[config.mk]
export PLATFORM = ihp-sg13g2
export DESIGN_NAME = muldiv_ctrl_flat
export DESIGN_NICKNAME = d
export VERILOG_FILES = /design/src/rtl/muldiv_if.sv /design/src/rtl/muldiv_ctrl.sv /design/src/flat_wrapper.sv
export SDC_FILE = /design/constraint.sdc
export NUM_CORES = 1
export LEC_CHECK = 0
export ABC_AREA = 0
export BUFFER_PORTS_ARGS = -buffer_cell sg13g2_buf_2
export CAP_MARGIN = 30
export CORE_ASPECT_RATIO = 0.9
export CORE_MARGIN = 25
export CORE_UTILIZATION = 60
export CTS_BUF_LIST = sg13g2_buf_8
export CTS_CLUSTER_SIZE = 5
export DETAILED_ROUTE_END_ITERATION = 12
export PLACE_DENSITY = 0.77
export SYNTH_ARGS = -nofsm -noshare
export SYNTH_HDL_FRONTEND = slang
export SYNTH_SLANG_ARGS = --single-unit
[constraint.sdc]
create_clock -name CLK -period 2.8 [get_ports CLK]
set_input_delay 0.28 -clock CLK [delete_from_list [all_inputs] [get_ports CLK]]
set_output_delay 0.28 -clock CLK [all_outputs]
set_load 0.02 [all_outputs]
[src/rtl/muldiv_if.sv]
// Pipeline-side bundle for the HI/LO multiply/divide unit: request, MTHI/MTLO
// write port and the HI/LO/busy/done status returned to the execute stage.
interface muldiv_if #(parameter int XLEN = 32);
    logic            start;
    logic [1:0]      op;
    logic [XLEN-1:0] rs_val;
    logic [XLEN-1:0] rt_val;
    logic            mthi;
    logic            mtlo;
    logic [XLEN-1:0] wdata;
    logic [XLEN-1:0] HI;
    logic [XLEN-1:0] LO;
    logic            busy;
    logic            done;

    modport master (
        output start, op, rs_val, rt_val, mthi, mtlo, wdata,
        input  HI, LO, busy, done
    );

    modport slave (
        input  start, op, rs_val, rt_val, mthi, mtlo, wdata,
        output HI, LO, busy, done
    );
endinterface

[src/rtl/muldiv_ctrl.sv]
// Iterative MULT/MULTU/DIV/DIVU sequencer owning HI/LO; one result bit per cycle,
// with MTHI/MTLO writes serviced only while idle.
//
//   state | meaning
//   IDLE  | accept start (wins over MTHI/MTLO) or service MTHI/MTLO
//   CALC  | 32 shift-add / restoring-divide iterations, cnt 0..31
//   SIGN  | sign fix-up, write HI/LO, pulse done
module muldiv_ctrl #(
    parameter int XLEN = 32
) (
    input  logic    CLK,
    input  logic    RST,
    muldiv_if.slave bus
);
    typedef enum logic [1:0] {
        IDLE = 2'd0,
        CALC = 2'd1,
        SIGN = 2'd2
    } state_t;

    state_t          state;
    logic [4:0]      cnt;
    logic            is_div;
    logic            neg_a;
    logic            neg_b;
    logic [XLEN-1:0] a_mag;
    logic [XLEN-1:0] b_mag;
    logic [XLEN-1:0] acc_hi;
    logic [XLEN-1:0] acc_lo;
    logic [XLEN-1:0] hi_r;
    logic [XLEN-1:0] lo_r;
    logic            busy_r;
    logic            done_r;

    logic            rs_neg;
    logic            rt_neg;
    logic [XLEN-1:0] rs_mag;
    logic [XLEN-1:0] rt_mag;
    logic [XLEN:0]   mul_sum;
    logic [XLEN:0]   div_shift;
    logic            div_fits;
    logic [XLEN-1:0] div_diff;
    logic [XLEN-1:0] calc_hi;
    logic [XLEN-1:0] calc_lo;
    logic [2*XLEN-1:0] product;
    logic            sign_diff;
    logic [XLEN-1:0] res_hi;
    logic [XLEN-1:0] res_lo;

    always_comb begin
        rs_neg    = ~bus.op[0] & bus.rs_val[XLEN-1];
        rt_neg    = ~bus.op[0] & bus.rt_val[XLEN-1];
        rs_mag    = rs_neg ? -bus.rs_val : bus.rs_val;
        rt_mag    = rt_neg ? -bus.rt_val : bus.rt_val;

        // Multiply: multiplier sits in acc_lo and is shifted out LSB first.
        mul_sum   = acc_lo[0] ? ({1'b0, acc_hi} + {1'b0, a_mag}) : {1'b0, acc_hi};

        // Divide: acc_hi is the remainder, acc_lo shifts dividend out / quotient in.
        div_shift = {acc_hi, acc_lo[XLEN-1]};
        div_fits  = (div_shift >= {1'b0, b_mag});
        div_diff  = div_shift[XLEN-1:0] - b_mag;

        if (is_div) begin
            calc_hi = div_fits ? div_diff : div_shift[XLEN-1:0];
            calc_lo = {acc_lo[XLEN-2:0], div_fits};
        end else begin
            calc_hi = mul_sum[XLEN:1];
            calc_lo = {mul_sum[0], acc_lo[XLEN-1:1]};
        end

        sign_diff = neg_a ^ neg_b;
        product   = {acc_hi, acc_lo};
        res_hi    = acc_hi;
        res_lo    = acc_lo;
        if (!is_div) begin
            if (sign_diff) begin
                product = -product;
            end
            res_hi = product[2*XLEN-1:XLEN];
            res_lo = product[XLEN-1:0];
        end else if (b_mag == '0) begin
            // Divide by zero hands back the original dividend untouched.
            res_lo = '1;
            res_hi = neg_a ? -a_mag : a_mag;
        end else begin
            res_lo = sign_diff ? -acc_lo : acc_lo;
            res_hi = neg_a ? -acc_hi : acc_hi;
        end
    end

    always_ff @(posedge CLK) begin
        if (RST) begin
            state  <= IDLE;
            cnt    <= '0;
            is_div <= 1'b0;
            neg_a  <= 1'b0;
            neg_b  <= 1'b0;
            a_mag  <= '0;
            b_mag  <= '0;
            acc_hi <= '0;
            acc_lo <= '0;
            hi_r   <= '0;
            lo_r   <= '0;
            busy_r <= 1'b0;
            done_r <= 1'b0;
        end else begin
            done_r <= 1'b0;
            case (state)
                IDLE: begin
                    if (bus.start) begin
                        is_div <= bus.op[1];
                        neg_a  <= rs_neg;
                        neg_b  <= rt_neg;
                        a_mag  <= rs_mag;
                        b_mag  <= rt_mag;
                        acc_hi <= '0;
                        acc_lo <= bus.op[1] ? rs_mag : rt_mag;
                        cnt    <= '0;
                        busy_r <= 1'b1;
                        state  <= CALC;
                    end else begin
                        if (bus.mthi) hi_r <= bus.wdata;
                        if (bus.mtlo) lo_r <= bus.wdata;
                    end
                end
                CALC: begin
                    acc_hi <= calc_hi;
                    acc_lo <= calc_lo;
                    cnt    <= cnt + 5'd1;
                    if (cnt == 5'd31) state <= SIGN;
                end
                SIGN: begin
                    hi_r   <= res_hi;
                    lo_r   <= res_lo;
                    done_r <= 1'b1;
                    busy_r <= 1'b0;
                    state  <= IDLE;
                end
                default: begin
                    busy_r <= 1'b0;
                    state  <= IDLE;
                end
            endcase
        end
    end

    assign bus.HI   = hi_r;
    assign bus.LO   = lo_r;
    assign bus.busy = busy_r;
    assign bus.done = done_r;
endmodule

[src/flat_wrapper.sv]
// flat-port wrapper written by rule: the top's interface ports become plain ports
module muldiv_ctrl_flat 
#(
    parameter int XLEN = 32
)
  (CLK, RST, bus_start, bus_op, bus_rs_val, bus_rt_val, bus_mthi, bus_mtlo, bus_wdata, bus_HI, bus_LO, bus_busy, bus_done);
  muldiv_if #(.XLEN(XLEN)) bus_i ();
  input  logic CLK;
  input  logic RST;
  input wire logic [$bits(bus_i.start)-1:0] bus_start;
  input wire logic [$bits(bus_i.op)-1:0] bus_op;
  input wire logic [$bits(bus_i.rs_val)-1:0] bus_rs_val;
  input wire logic [$bits(bus_i.rt_val)-1:0] bus_rt_val;
  input wire logic [$bits(bus_i.mthi)-1:0] bus_mthi;
  input wire logic [$bits(bus_i.mtlo)-1:0] bus_mtlo;
  input wire logic [$bits(bus_i.wdata)-1:0] bus_wdata;
  output wire logic [$bits(bus_i.HI)-1:0] bus_HI;
  output wire logic [$bits(bus_i.LO)-1:0] bus_LO;
  output wire logic [$bits(bus_i.busy)-1:0] bus_busy;
  output wire logic [$bits(bus_i.done)-1:0] bus_done;
  assign bus_i.start = bus_start;
  assign bus_i.op = bus_op;
  assign bus_i.rs_val = bus_rs_val;
  assign bus_i.rt_val = bus_rt_val;
  assign bus_i.mthi = bus_mthi;
  assign bus_i.mtlo = bus_mtlo;
  assign bus_i.wdata = bus_wdata;
  assign bus_HI = bus_i.HI;
  assign bus_LO = bus_i.LO;
  assign bus_busy = bus_i.busy;
  assign bus_done = bus_i.done;
  muldiv_ctrl #(.XLEN(XLEN)) u_core (.CLK(CLK), .RST(RST), .bus(bus_i));
endmodule
Word level (Yosys, flattened, before mapping). Cells that the tools add are included.

Register bits after elaboration: 204. Input port bits: 103. Output and inout bits: 66. Word-level logic and storage cells: 79.

Add/sub/neg operators: 9. $lt $le $gt $ge: 1. Eq/ne operators: 8. Multiplexer cells: 33. Bitwise gates (word level): 5. Reductions and logical operators: 10.

Operators with widths (count): $mux W32 (19); $pmux W32 S2 (4); $neg A32 Y32 (5); $mux W64 (1); $neg A64 Y64 (1); $add A32 B32 Y33 (1); $ge A33 B32 Y1 (1); $mux W33 (1); $logic_not A32 Y1 (1); $sub A32 B32 Y32 (1); $pmux W5 S2 (1); $ne A2 B2 Y1 const B (4); $reduce_and A2 Y1 (4); $reduce_and A3 Y1 (2); $add A5 B1 Y5 const B (1); $eq A5 B5 Y1 const B (1); $mux W5 (1); $mux W2 (2); $pmux W2 S2 (1); $reduce_bool A2 Y1 (2); $and A1 B1 Y1 (2); $eq A2 B1 Y1 const B (1); $eq A2 B2 Y1 const B (1); $logic_not A2 Y1 (1); other kinds (5) (7).

Logic depth before layout (Yosys ltp).
Depth after elaboration: 6. Mapped depth: 20. Mapped depth without buffers: 13.

Least setup slack after synthesis. Ideal clock, no wire load.

Path kind: register -> register. From: register u_core.acc_lo[1]. To: register u_core.hi_r[24] (netlist: u_core.bus.HI[24]). Setup time: 124 ps. Data arrival time: 2132 ps. Required time: 2676 ps. Setup slack: 544 ps. Cell stages (with the launch flop): 18. Path buffers: 4. Clock period less this slack: 2256 ps. Cells stage by stage: dfrbpq_1 -> buf_4 -> or4_1 -> buf_2 -> nor4_2 -> nand4_1 -> nor4_2 -> buf_4 -> nand4_1 -> nand2b_1 -> buf_4 -> or4_1 -> o21ai_1 -> xnor2_1 -> nor2_1 -> a21oi_2 -> a221oi_1 -> nor2_1.

Cells in the longest elaborated chain, start to end: 4.

RTL lines: start, declared (line muldiv_ctrl.sv:29) `logic [XLEN-1:0] acc_lo;`; start signal, assigned (line muldiv_ctrl.sv:118) `acc_lo <= bus.op[1] ? rs_mag : rt_mag;`; start signal, assigned (line muldiv_ctrl.sv:129) `acc_lo <= calc_lo;`; $neg A64 Y64 (line muldiv_ctrl.sv:78) `product = -product;`; $mux W64 (line muldiv_ctrl.sv:77) `if (sign_diff) begin`; $mux W32 (line muldiv_ctrl.sv:76) `if (!is_div) begin`; $pmux W32 S2 (line muldiv_ctrl.sv:109) `case (state)`; end signal, assigned (line muldiv_ctrl.sv:123) `if (bus.mthi) hi_r <= bus.wdata;`; end signal, assigned (line muldiv_ctrl.sv:134) `hi_r <= res_hi;`; end, declared (line muldiv_ctrl.sv:30) `logic [XLEN-1:0] hi_r;`.

No other way between the ends. A chain may end at the register's enable or synchronous reset.

Worst setup path in the final report.
From: register u_core.acc_hi[1]. To: register u_core.acc_hi[1].

Cells in the longest elaborated chain, start to end: 4. Elaborated cells on any way between the ends: 6. Classes of those cells: add/sub: 1; order compare: 1; mux: 4.

RTL lines: start, declared (line muldiv_ctrl.sv:28) `logic [XLEN-1:0] acc_hi;`; start signal, assigned (line muldiv_ctrl.sv:128) `acc_hi <= calc_hi;`; $add A32 B32 Y33 or $ge A33 B32 Y1 (tied branches) (line muldiv_ctrl.sv:57, muldiv_ctrl.sv:61); $mux W33 or $mux W32 (tied branches) (line muldiv_ctrl.sv:57, muldiv_ctrl.sv:65); $mux W32 * (line muldiv_ctrl.sv:64) `if (is_div) begin`; $pmux W32 S2 * (line muldiv_ctrl.sv:109).

Mark *: on every way between the ends. The rest lies on a longest branch, timed or not.

==> results.sh <==
export IMPL_n_fill_cell=2956
export IMPL_ys_warn_count=1
export IMPL_place_port_buffers=168
export IMPL_path_max_fanout=8
export IMPL_netlist_area_leader_share_pct=29.3
export IMPL_hpwl_um=78000
export IMPL_timing_final_hold_violations=0
export IMPL_clock_skew_ps=26.1
export IMPL_cts_max_path_buffers=3
export IMPL_start_kind="flip-flop"
export IMPL_postSynthAreaPerCell_um2=12.5
export IMPL_route_detailed_vias_per_inst=6.58
export IMPL_cts_buffers_inserted=50
export IMPL_tns_ps=0
export IMPL_critPathArrivalTime_ps=2810
export IMPL_syn_inst=2732
export IMPL_area_delta_synth_final_pct=10.3
export IMPL_syn_area_um2=34100
export IMPL_drt_drc_violations_left=0
export IMPL_worst_slew_pin_transition_ps=695
export IMPL_drtAntennaViolNets=0
export IMPL_vdd_drop_max_mv=6.92
export IMPL_yosysMostFrequentCell="sg13g2_nor2_1"
export IMPL_grt_pass1_vias=19300
export IMPL_wire_per_inst_um=30.3
export IMPL_final_area_um2=37600
export IMPL_tap_cells=0
export IMPL_route_vias_total=20400
export IMPL_gp_congestion=0.564
export IMPL_end_kind="flip-flop"
export IMPL_initial_core_util_pct=61.0
export IMPL_critical_path_required_ps=2960
export IMPL_worst_hold_slack_ps=179
export IMPL_chipHeight_um=276
export IMPL_placed_cell_area_um2=36200
export IMPL_postSynth_topFlopCell="sg13g2_dfrbpq_1"
export IMPL_chipWidth_um=301
export IMPL_number_of_antenna_violations_at_the_first_check_in_global_routing=0
export IMPL_number_of_hold_repair_buffers_added_at_the_cts_stage=0
export IMPL_firstDrtPassIters=5
export IMPL_part_of_the_cycle_the_worst_path_needs_pct=94.6
export IMPL_synth_area_leader_cell="sg13g2_dfrbpq_1"
export IMPL_max_cap_violations=0
export IMPL_1st_iter_drt_viols=1870
export IMPL_synthDistinctLibCells=41
export IMPL_max_fanout_violation_count=0
export IMPL_finalCriticalPeriod_ps=2650
export IMPL_status="complete, no violations"
export IMPL_power_per_unit_of_standard_cell_area_nw_per_um2=233
export IMPL_finish_net_count=3198
export IMPL_cts_tree="done"
export IMPL_total_leakage_power_nw=1310
export IMPL_post_synth_most_frequent_cells="sg13g2_nor2_1, sg13g2_a21oi_1, sg13g2_buf_1"
export IMPL_maxClockFrequency_ghz=0.377
export IMPL_type_of_the_tightest_min_delay_check="input port to flip-flop"
export IMPL_n_antenna_cell=0
export IMPL_largest_net_degree_at_the_start_of_global_routing=9
export IMPL_setup_repair_after_global_routing_missed_its_margin="false"
export IMPL_die_area_um2=83100
export IMPL_cts_htree_levels=3
export IMPL_detail_route_wirelength_um=94000
export IMPL_core_area_um2=55900
export IMPL_clock_latency_ps=300
export IMPL_slew_headroom_pct=72.3
export IMPL_grt_use_total_pct=14.5
export IMPL_setup_viol=0
export IMPL_synth_seq_area_share_pct=29.3
export IMPL_worstSetupPathType="flip-flop to flip-flop"
export IMPL_clockRootBuffer="sg13g2_buf_8"
export IMPL_global_route_wire_length_before_repair_um=140000
export IMPL_fraction_of_layout_cells_with_a_size_suffix_above_1_pct=8.74
export IMPL_placement_rows=59
export IMPL_worst_setup_hold_path_clk_slew_ps=30
export IMPL_slew_viol_final=0
export IMPL_largest_cells_by_area_after_synthesis="sg13g2_dfrbpq_1, sg13g2_nor2_1, sg13g2_xnor2_1"
export IMPL_num_io_pins=169
export IMPL_grt_overflow_total=0
export IMPL_synth_ff_latch_count=204
export IMPL_report_power_total_mw=8.74
export IMPL_cts_num_sinks=204
-- flip-flops by register name, summed over array words and instances (netlist names), 2 cells and up --
| register | cells |
|---|---|
| u_core.state | 2 |
| u_core.bus.HI | 32 |
| u_core.b_mag | 32 |
| u_core.bus.LO | 32 |
| u_core.cnt | 5 |
| u_core.a_mag | 32 |
| u_core.acc_lo | 32 |
| u_core.acc_hi | 32 |
-- worst max-delay path: stages (launching register included) --
cell and delay (ps):
sg13g2_dfrbpq_1 270, sg13g2_inv_1 180, sg13g2_a22oi_1 110, sg13g2_nand4_1 150, sg13g2_buf_1 150, sg13g2_o21ai_1 210, sg13g2_a21oi_2 170, sg13g2_o21ai_1 120
sg13g2_buf_2 120, sg13g2_o21ai_1 100, sg13g2_nand3_1 80, sg13g2_nand3_1 110, sg13g2_buf_2 150, sg13g2_buf_1 160, sg13g2_nor2_1 100, sg13g2_xor2_1 140
sg13g2_a21oi_1 90, sg13g2_o21ai_1 100
-- path summary, 6_finish.rpt --
kind	startpoint	end	slack [ps]	cells past startpoint
max reg2reg	u_core.acc_hi[1]	u_core.acc_hi[1]	150	17
min reg2reg	u_core.bus.HI[31]	u_core.bus.HI[31]	290	2
min	RST	u_core.cnt[3]	180	2
max	u_core.acc_hi[1]	u_core.acc_hi[1]	150	17
-- cell families (layout without fill, tap and decap cells) --
family                 count (synthesis)  after routing  share of synthesized area (%)
AND/OR/NAND/NOR                     1084           1084                           26.6
multiplexers                          33             33                           1.82
AO/OA/AOI/OAI                        678            678                           19.7
other                                  1            204                         0.0213
XOR/XNOR                             283            283                           12.1
flip-flops                           204            204                           29.3
buffers and inverters                449            615                           10.4
-- area by class of cell --
type                            instances  area (um^2)  share of cell area [%]
Clock buffer                           57         1340                    3.58
Clock inverter                          1         5.44                  0.0145
Inverter                               94          513                    1.37
Multi-Input combinational cell       2078        20500                    54.6
Sequential cell                       204         9990                    26.6
Tie cell                              204         1480                    3.94
Timing Repair Buffer                  463         3720                    9.89
-- metal layers --
layer | GRT usage, % | up-vias | wire (um)
Metal5 | 0.0500 | - | 366
Metal4 | 0.805 | 29 | 7630
Metal3 | 23.6 | 1124 | 42300
Metal2 | 34.4 | 9472 | 43700
Metal1 | - | 9787 | -
-- what timing repair did --
item                       4_1_cts  5_1_grt
setup buffers                    0        3
gates resized for setup          0        3
setup endpoints to repair        0       26
-- power by group --
group          total (mW)  internal (mW)  switching (mW)
combinational        1.87          0.681            1.19
clock                2.45           1.49           0.957
sequential           4.42           4.21           0.215
total                8.74           6.38            2.36
-- placed cells by master (no fill, tap or decap), types with 29 or more instances in the layout --
master / instances
sg13g2_a21oi_1: 302
sg13g2_and2_1: 30
sg13g2_inv_1: 94
sg13g2_buf_2: 184
sg13g2_tiehi: 204
sg13g2_a221oi_1: 67
sg13g2_xnor2_1: 203
sg13g2_a22oi_1: 38
sg13g2_nor2_1: 420
sg13g2_mux2_1: 31
sg13g2_xor2_1: 80
sg13g2_buf_8: 58
sg13g2_nand3_1: 51
sg13g2_a21o_1: 29
sg13g2_o21ai_1: 235
sg13g2_dfrbpq_1: 204
sg13g2_buf_1: 277
sg13g2_nand2_1: 251
sg13g2_nor2b_1: 40
sg13g2_nor3_1: 84
sg13g2_nand2b_1: 54
sg13g2_nor4_1: 34
-- through the flow --
stage | utilization [%] | worst slack [ps] | cells
finish | 67.3 | 150 | 3101
floorplan | - | 544 | 2935
global placement | 64.7 | 209 | 3040
global route | 67.3 | 13.6 | 3101
detailed placement | 64.7 | 41.9 | 3040
CTS | 67.2 | 65.1 | 3098
Note: power is estimated with default switching activity, not from simulation.
